==> config.mk <==
export PLATFORM = ihp-sg13g2
export DESIGN_NAME = mult_adder_feeder
export DESIGN_NICKNAME = d
export VERILOG_FILES = /design/src/rtl/mult_adder_feeder_pkg.sv /design/src/rtl/mult_adder_feeder_pack.sv /design/src/rtl/mult_adder_feeder.sv
export SDC_FILE = /design/constraint.sdc
export NUM_CORES = 2
export LEC_CHECK = 0
export ABC_AREA = 1
export BUFFER_PORTS_ARGS = -buffer_cell sg13g2_buf_2
export CORE_UTILIZATION = 55
export DETAILED_ROUTE_END_ITERATION = 12
export HOLD_SLACK_MARGIN = 0.1
export PLACE_DENSITY = 0.87
export RECOVER_POWER = 100
export SLEW_MARGIN = 10
export SYNTH_ARGS = -nofsm -noshare
export SYNTH_HDL_FRONTEND = slang
export SYNTH_HIERARCHICAL = 1
export SYNTH_SLANG_ARGS = --single-unit
==> constraint.sdc <==
create_clock -name clk_i -period 4.1 [get_ports clk_i]
set_clock_uncertainty 0.2 [all_clocks]
set_input_delay 0 -clock clk_i [delete_from_list [all_inputs] [get_ports clk_i]]
set_output_delay 0 -clock clk_i [all_outputs]
set_load 0.02 [all_outputs]
==> src/rtl/mult_adder_feeder_pkg.sv <==
`default_nettype none
// +----------------------------------------------------------------------+
// | mult_adder_feeder_pkg                                                |
// | Shared tree geometry and collector state encodings for the feeder.   |
// | Revision: 1.0                                                        |
// +----------------------------------------------------------------------+
package mult_adder_feeder_pkg;

  localparam int TAPS       = 64;
  localparam int MULT_WIDTH = 9;
  localparam int ADD_WIDTH  = 24;
  localparam int TREE_LAT   = 7;

  localparam int IDX_W = $clog2(TAPS);
  localparam int CNT_W = IDX_W + 1;
  localparam int LAT_W = $clog2(TREE_LAT + 1);
  localparam int VEC_W = TAPS * MULT_WIDTH;

  typedef enum logic [0:0] {
    FILL = 1'b0,
    FULL = 1'b1
  } state_e;

endpackage
`default_nettype wire

==> src/rtl/mult_adder_feeder_pack.sv <==
`default_nettype none
// +----------------------------------------------------------------------+
// | mult_adder_feeder_pack                                               |
// | Slot-indexed packing of pixel/weight pairs plus the window count.    |
// | Revision: 1.0                                                        |
// +----------------------------------------------------------------------+
module mult_adder_feeder_pack
  import mult_adder_feeder_pkg::*;
(
  input  logic                  clk_i,
  input  logic                  rst_ni,
  input  logic                  wr_i,
  input  logic                  clr_i,
  input  logic [MULT_WIDTH-1:0] pixel_i,
  input  logic [MULT_WIDTH-1:0] weight_i,
  output logic [CNT_W-1:0]      count_o,
  output logic [VEC_W-1:0]      pixels_o,
  output logic [VEC_W-1:0]      weights_o
);

  logic [CNT_W-1:0] count_q, count_d;
  logic             w_room;

  // count parks at TAPS while an oversized window drains; writes stop there
  assign w_room  = (count_q < CNT_W'(TAPS));
  assign count_o = count_q;

  always_comb begin
    count_d = count_q;
    if (clr_i) begin
      count_d = '0;
    end else if (wr_i && w_room) begin
      count_d = count_q + 1'b1;
    end
  end

  always_ff @(posedge clk_i or negedge rst_ni) begin
    if (!rst_ni) begin
      count_q <= '0;
    end else begin
      count_q <= count_d;
    end
  end

  generate
    for (genvar i = 0; i < TAPS; i++) begin : g_slot
      logic [MULT_WIDTH-1:0] pix_q;
      logic [MULT_WIDTH-1:0] wgt_q;
      logic                  w_sel;

      assign w_sel = wr_i && w_room && (count_q[IDX_W-1:0] == IDX_W'(i));

      always_ff @(posedge clk_i or negedge rst_ni) begin
        if (!rst_ni) begin
          pix_q <= '0;
          wgt_q <= '0;
        end else if (clr_i) begin
          pix_q <= '0;
          wgt_q <= '0;
        end else if (w_sel) begin
          pix_q <= pixel_i;
          wgt_q <= weight_i;
        end
      end

      assign pixels_o[MULT_WIDTH*i +: MULT_WIDTH]  = pix_q;
      assign weights_o[MULT_WIDTH*i +: MULT_WIDTH] = wgt_q;
    end
  endgenerate

endmodule
`default_nettype wire

==> src/rtl/mult_adder_feeder.sv <==
`default_nettype none
// +----------------------------------------------------------------------+
// | mult_adder_feeder                                                    |
// | Streams (pixel, weight) pairs into one tree window, launches it and  |
// | returns the biased sum. MULT_ADDER_FEEDER_RELU_EN clamps negatives.  |
// | Revision: 1.0                                                        |
// +----------------------------------------------------------------------+
module mult_adder_feeder
  import mult_adder_feeder_pkg::*;
(
  input  logic                  clk_i,
  input  logic                  rst_ni,
  input  logic                  s_valid_i,
  output logic                  s_ready_o,
  input  logic [MULT_WIDTH-1:0] s_pixel_i,
  input  logic [MULT_WIDTH-1:0] s_weight_i,
  input  logic [ADD_WIDTH-1:0]  s_bias_i,
  input  logic                  s_last_i,
  output logic [VEC_W-1:0]      ma_in_o,
  output logic [VEC_W-1:0]      ma_kernal_o,
  output logic [ADD_WIDTH-1:0]  ma_bias_o,
  input  logic [ADD_WIDTH-1:0]  ma_out_i,
  output logic                  m_valid_o,
  input  logic                  m_ready_i,
  output logic [ADD_WIDTH-1:0]  m_data_o,
  output logic                  overrun_o
);

  state_e               state_q, state_d;
  logic [CNT_W-1:0]     w_count;
  logic [VEC_W-1:0]     w_pixels, w_weights;
  logic                 w_xfer, w_launch, w_capture, w_last_slot;
  logic                 overrun_q, overrun_d;
  logic                 m_valid_q, m_valid_d;
  logic [LAT_W-1:0]     lat_q, lat_d;
  logic [ADD_WIDTH-1:0] bias_q, ma_bias_q, m_data_q, w_result;

  assign s_ready_o   = (state_q == FILL);
  assign w_xfer      = s_valid_i && s_ready_o;
  assign w_last_slot = (w_count == CNT_W'(TAPS - 1));
  // a waiting window may launch on the very edge the old result is taken
  assign w_launch    = (state_q == FULL) && (lat_q == '0) && (!m_valid_q || m_ready_i);
  assign w_capture   = (lat_q == LAT_W'(1));

  mult_adder_feeder_pack u_pack (
    .clk_i     (clk_i),
    .rst_ni    (rst_ni),
    .wr_i      (w_xfer),
    .clr_i     (w_launch),
    .pixel_i   (s_pixel_i),
    .weight_i  (s_weight_i),
    .count_o   (w_count),
    .pixels_o  (w_pixels),
    .weights_o (w_weights)
  );

  always_comb begin
    state_d   = state_q;
    overrun_d = overrun_q;
    case (state_q)
      FILL: begin
        if (w_xfer) begin
          if (s_last_i) begin
            state_d = FULL;
          end else if (w_last_slot) begin
            overrun_d = 1'b1;
          end
        end
      end
      FULL: begin
        if (w_launch) begin
          state_d = FILL;
        end
      end
      default: state_d = FILL;
    endcase
  end

  always_comb begin
    lat_d     = lat_q;
    m_valid_d = m_valid_q;
    if (w_launch) begin
      lat_d = LAT_W'(TREE_LAT);
    end else if (lat_q != '0) begin
      lat_d = lat_q - 1'b1;
    end
    if (w_capture) begin
      m_valid_d = 1'b1;
    end else if (m_valid_q && m_ready_i) begin
      m_valid_d = 1'b0;
    end
  end

`ifdef MULT_ADDER_FEEDER_RELU_EN
  assign w_result = ma_out_i[ADD_WIDTH-1] ? '0 : ma_out_i;
`else
  assign w_result = ma_out_i;
`endif

  always_ff @(posedge clk_i or negedge rst_ni) begin
    if (!rst_ni) begin
      state_q   <= FILL;
      overrun_q <= 1'b0;
      lat_q     <= '0;
      m_valid_q <= 1'b0;
      bias_q    <= '0;
      ma_bias_q <= '0;
      m_data_q  <= '0;
    end else begin
      state_q   <= state_d;
      overrun_q <= overrun_d;
      lat_q     <= lat_d;
      m_valid_q <= m_valid_d;
      if (w_xfer && (w_count == '0)) begin
        bias_q <= s_bias_i;
      end
      // the tree adds the bias at its output, so hold it for the whole flight
      if (w_launch) begin
        ma_bias_q <= bias_q;
      end
      if (w_capture) begin
        m_data_q <= w_result;
      end
    end
  end

  assign ma_in_o     = w_launch ? w_pixels  : '0;
  assign ma_kernal_o = w_launch ? w_weights : '0;
  assign ma_bias_o   = ma_bias_q;
  assign m_valid_o   = m_valid_q;
  assign m_data_o    = m_data_q;
  assign overrun_o   = overrun_q;

endmodule
`default_nettype wire

**Word level (Yosys, flattened, before mapping)**

Cells that the tools add are included.

- Flip-flop bits (word level): 1237
- Bits of input ports: 71
- Output and inout bits: 1203

- Equal/unequal tests: 65
- Add/subtract/negate cells: 2
- Mux-type cells: 268
- Magnitude comparators: 1
- Bitwise gates (word level): 2
- Reduce and logical (&&, ||, !) cells: 144

Operators with widths:

| operator | count |
|---|---|
| two-way mux 9 bit | 256 |
| two-way mux 576 bit | 2 |
| == test 6 bit (second input constant) | 32 |
| nonzero test 2 bit | 67 |
| == test 6 x 5 -> 1 bit (second input constant) | 16 |
| logical AND 1 bit | 70 |
| == test 6 x 4 -> 1 bit (second input constant) | 8 |
| == test 6 x 3 -> 1 bit (second input constant) | 4 |
| two-way mux 7 bit | 2 |
| == test 6 x 2 -> 1 bit (second input constant) | 2 |
| adder 7 x 1 -> 7 bit (second input constant) | 1 |
| == test 7 x 6 -> 1 bit (second input constant) | 1 |
| logical NOT 7 bit | 1 |
| < comparator 7 bit (second input constant) | 1 |
| == test 6 x 1 -> 1 bit (second input constant) | 1 |
| logical NOT 6 bit | 1 |
| two-way mux 3 bit | 2 |
| two-way mux 1 bit | 5 |
| AND reduction 4 bit | 1 |
| == test 3 x 1 -> 1 bit (second input constant) | 1 |
| logical NOT 3 bit | 1 |
| nonzero test 3 bit | 1 |
| subtractor 3 x 1 -> 3 bit (second input constant) | 1 |
| NOT 1 bit | 2 |
| other kinds (3) | 3 |

**Depth between registers and ports, before layout**

- Depth after elaboration: 6
- Depth in mapped cells: 13

**Hierarchy**

The synthesis kept the hierarchy.

By module, submodules not included:

| module | sequential area each (um^2) | cells each | times used | area an instance (um^2) |
|---|---|---|---|---|
| mult_adder_feeder_pack | 56778.0 | 4843 | 1 | 93387.1 |
| mult_adder_feeder | 3821.1 | 1630 | 1 | 23892.0 |

**Worst setup path after synthesis**

Ideal clock, no wire load.

- Path kind: reg2reg
- Start: register state_q
- End: register u_pack.g_slot[9].pix_q[0]
- Arrival time: 1.075 ns
- Slack: 2.706 ns
- Required time: 3.781 ns
- Period minus slack after synthesis: 1.394 ns
- Cell stages (with the launch flop): 12
- Setup time: 0.119 ns
- Path through: dfrbpq_1 inv_1 a21oi_2 inv_1 nor2_1 inv_2 buf_4 buf_8 buf_4 buf_2 nand3_1 nand2_2

- Cells in the longest elaborated chain, start to end: 5
- Elaborated cells between the ends (all ways): 8
- Classes of those cells: mux: 1; bitwise: 1; reduce/logical: 6

Ends and longest elaborated chain:

| element | line | source |
|---|---|---|
| start, declared | mult_adder_feeder.sv:29 | `state_e state_q, state_d;` |
| start signal, assigned | mult_adder_feeder.sv:110 | `state_q <= state_d;` |
| NOT 1 bit (no source line) | n/a |  |
| named net s_ready_o | mult_adder_feeder.sv:14 | `output logic s_ready_o,` |
| logical AND 1 bit | mult_adder_feeder.sv:39 | `assign w_xfer = s_valid_i && s_ready_o;` |
| logical AND 1 bit (2 in a row) | mult_adder_feeder_pack.sv:51 | `assign w_sel = wr_i && w_room && (count_q[IDX_W-1:0] == IDX_W'(i));` |
| nonzero test 2 bit (no source line) | n/a |  |
| end signal, assigned | mult_adder_feeder_pack.sv:61 | `pix_q <= pixel_i;` |
| end, declared | mult_adder_feeder_pack.sv:47 | `logic [MULT_WIDTH-1:0] pix_q;` |

The timed path passes the listed nets, and every way through them passes these cells.
A chain may end at the register's enable or synchronous reset.

**Worst setup path after layout**

- Start: input m_ready_i
- End: register u_pack.g_slot[9].wgt_q[1]

- Cells in the longest elaborated chain, start to end: 3
- Elaborated cells between the ends (all ways): 4
- Classes of those cells: mux: 1; reduce/logical: 3

Ends and longest elaborated chain:

| element | line | source |
|---|---|---|
| start, declared | mult_adder_feeder.sv:24 | `input logic m_ready_i,` |
| logical OR 1 bit (*) | mult_adder_feeder.sv:42 | `assign w_launch = (state_q == FULL) && (lat_q == '0) && (!m_valid_q \|\| m_ready_i);` |
| logical AND 1 bit (*) | mult_adder_feeder.sv:42 |  |
| named net w_launch | mult_adder_feeder.sv:32 | `logic w_xfer, w_launch, w_capture, w_last_slot;` |
| two-way mux 9 bit or nonzero test 2 bit (tied branches) | n/a |  |
| end signal, assigned | mult_adder_feeder_pack.sv:62 | `wgt_q <= weight_i;` |
| end, declared | mult_adder_feeder_pack.sv:48 | `logic [MULT_WIDTH-1:0] wgt_q;` |

The timed path passes the listed nets; every way through them passes the cells marked *.

==> impl_results.md <==
* Crit-path cells: dlygate4sd3_1 > buf_2 > dlygate4sd3_1 > inv_1 > a21oi_1 > inv_1 > nor2_1 > inv_1 > buf_1 > buf_1 > nand2_1 > inv_1 > buf_1 > buf_1 > nand3_1 > nand2_2
* Final Hold Violating Endpoints at 0
* Hold Crit Class: reg -> reg
* Antenna Nets Post-Route at 0
* Worst path slowest cell: nand2_1
* Register area at 60600 µm²
* R2R depth at 13
* Top post-synthesis cells by area: dfrbpq_1 52%, nand3_1 12%, nor2b_2 8.6%
* Crit. path cell count at 16
* Root Driver: buf_16
* Leak at 5.75 µW
* Seq/Total Area, Yosys at 51.7%
* Post-detailed-placement half-perimeter wirelength at 267 mm
* Cells after Synth at 6473
* Clock net sink count at 1237
* Largest net degree at the start of global routing at 17
* Routed wire length at 365 mm
* First-pass GRT wire length at 508 mm
* Worst IR Drop VDD at 6240 µV
* Synth Area per Inst at 18.1 µm²
* Core area at 211000 µm²
* CP Class: in -> reg
* Final GP Congestion at 0.621
* Reg-to-Reg End: u_pack/g_slot[9].wgt_q[1]
* CP bufs+invs at 11
* Synth Register Bits at 1237
* Unique cell type count in the Yosys netlist at 26
* Area grow syn2layout at 14.6%
* All-Layer GR Usage at 18.2%
* Die Span X at 497 µm
* DRC at 0
* Total Nets Final at 8718
* Fill count at 9982
* DR pass1 iterations at 5
* Critical path's largest stage delay at 0.55 ns
* DR WL/cell at 42.1 µm
* Clk buf depth at 4
* Port bufs at 1273
* CP Capture Type: flip-flop
* Pins over their fanout limit at 2
* Multi-input gate area at 41600 µm²
* Critical Path Start: m_ready_i
* # IOs at 1274
* Critical R2R Launch: state_q
* Initial antenna violation count at 1
* Vias per cell at 7.12
* DIE AREA at 247000 µm²
* Die Y at 497 µm
* Share of the synthesized area in the top cell type at 51.7%
* Rows at 121
* Synth area leader: dfrbpq_1
* Slew HR at 71.0%
* Cts hold-fix bufs at 227
* Worst path arrival time at 3.48 ns
* Sum Neg Setup Slack at 0 ns
* Post-CTS Setup Inserts at 0
* Fmax achieved at 0.296 GHz
* FF-to-FF setup slack at 1.01 ns
* Via count at 61700
* Initial Util at 55.6%
* Final Cycle Share at 82.3%
* Crit-path leading delay family: buffers and inverters
* Global route overflow at 0
* Post-Syn Area at 117000 µm²
* Final Critical Period at 3.37 ns
* Critical path launch point type: input port
* Vias in the first global route at 57800
* Setup crit end: u_pack/g_slot[9].wgt_q[1]
* Fraction of layout cells with a size suffix above 1 at 13.4%
* Crit path max fanout at 8
* Ys Warns at 4
* Worst skew pair latency at 0.43 ns
* Final Max Tran Viols at 0
* RSZ-0062 raised after global routing: no
* Failing checks: fanout limit
* Status: finished with violations
* MaxCap Viol Count at 0
* N_taps at 0
* H-Tree Depth at 5
* Post-cts sizing count at 0
* Total CTS buffers at 204
* CTS tree: built
* Syn Nets at 6544
* Fin Hold WS at 0.0993 ns
* Worst slew pin tran at 0.727 ns
* CTS clk-pin slew, worst paths at 0.02 ns
* Setup violations, final at 0
* DR iter-0 viols at 7010
* Critical Path RT at 4.20 ns
* Pwr Density at 270 nW/µm²
per-stage QoR:
stage	utilization (%)	std cells	total power [µW]	worst slack, ns	instance area, µm²
6_report	63.7	8664	36300	0.725	134000
5_1_grt	63.6	8651	37100	0.639	134000
4_1_cts	64.8	8650	36000	1.06	137000
3_5_place_dp	58.5	8213	24500	1.21	124000
3_3_place_gp	58.5	8213	24200	1.33	124000
2_1_floorplan	-	6473	23800	2.71	117000
sequential cells by signal (all words and copies together), names as in the netlist:
name	cells
u_pack/g_slot.pix_q	576
u_pack/g_slot.wgt_q	576
bias_q	24
m_data_o	24
ma_bias_o	24
u_pack/count_o	7
lat_q	3
m_valid_o	1
overrun_o	1
state_q	1
worst min path at each step:
stage	startpoint	end	slack (ns)	cells past startpoint
finish	u_pack/g_slot[43].pix_q[8]	u_pack/g_slot[43].pix_q[8]	0.1	2
global route	u_pack/g_slot[2].wgt_q[8]	u_pack/g_slot[2].wgt_q[8]	0.11	2
CTS	u_pack/g_slot[2].wgt_q[8]	u_pack/g_slot[2].wgt_q[8]	0.10	2
detailed placement	ma_out_i[0]	m_data_o[0]	-0.02	3
global placement	ma_out_i[12]	m_data_o[12]	-0.02	3
floorplan	m_ready_i	m_valid_o	-0.12	1
power breakdown:
group          switching [µW]  internal (µW)
sequential                600          17900
combinational            4570           1960
clock                    3850           7440
total                    9020          27300
cell families (layout without fill, tap and decap cells):
family / after synthesis / in the layout / share of synthesized area, %
other: 0 / 13 / 0
buffers and inverters: 838 / 3016 / 12.6
flip-flops: 1237 / 1237 / 51.7
AO/OA/AOI/OAI: 599 / 599 / 4.64
XOR/XNOR: 1 / 1 / 0.0124
AND/OR/NAND/NOR: 3798 / 3798 / 31.1
metal layers:
metal	global-route usage (%)	wire length (µm)	vias to the layer above
Metal1	-	-	27000
Metal2	42.7	163000	29800
Metal3	27.4	154000	4653
Metal5	0.353	3630	-
Metal4	3.86	44000	244
final cells by class:
class	count	area share, %
antenna	13	0.0527
clock buffer	210	7.07
inverter	85	0.386
multi-input combinational	4398	31.0
sequential	1237	45.1
timing repair buffer	2721	16.4
synth_stat cells:
cell type and instances:
inv_4 2, inv_2 14, a21oi_1 3, inv_8 3, xnor2_1 1, nor2b_2 791
buf_8 189, nand4_1 199, nor2_1 9, nor3_1 4, o21ai_1 594, nor2b_1 364
nor2_2 20, buf_4 180, dfrbpq_1 1237, nand3_1 1521, buf_16 107, inv_1 66
a21oi_2 1, nor3_2 2, nand2_1 791, nand2b_1 1, nand2_2 96, buf_1 116
buf_2 161, a22oi_1 1
worst min-delay path, cell delays in order, from the launching register on:
cell and delay [ns]:
dfrbpq_1 0.18, nand3_1 0.05, nand2_1 0.04
placed cells by master (no fill, tap or decap), drive strengths merged:
master	n
xnor2	1
antennanp	13
a21oi	4
nand4	199
nand3	1521
inv	85
o21ai	594
dlygate4sd3	228
nand2b	1
dfrbpq	1237
nor2b	1155
buf	2703
nand2	887
a22oi	1
nor2	29
nor3	6
Power figures use the tool's default switching activity.
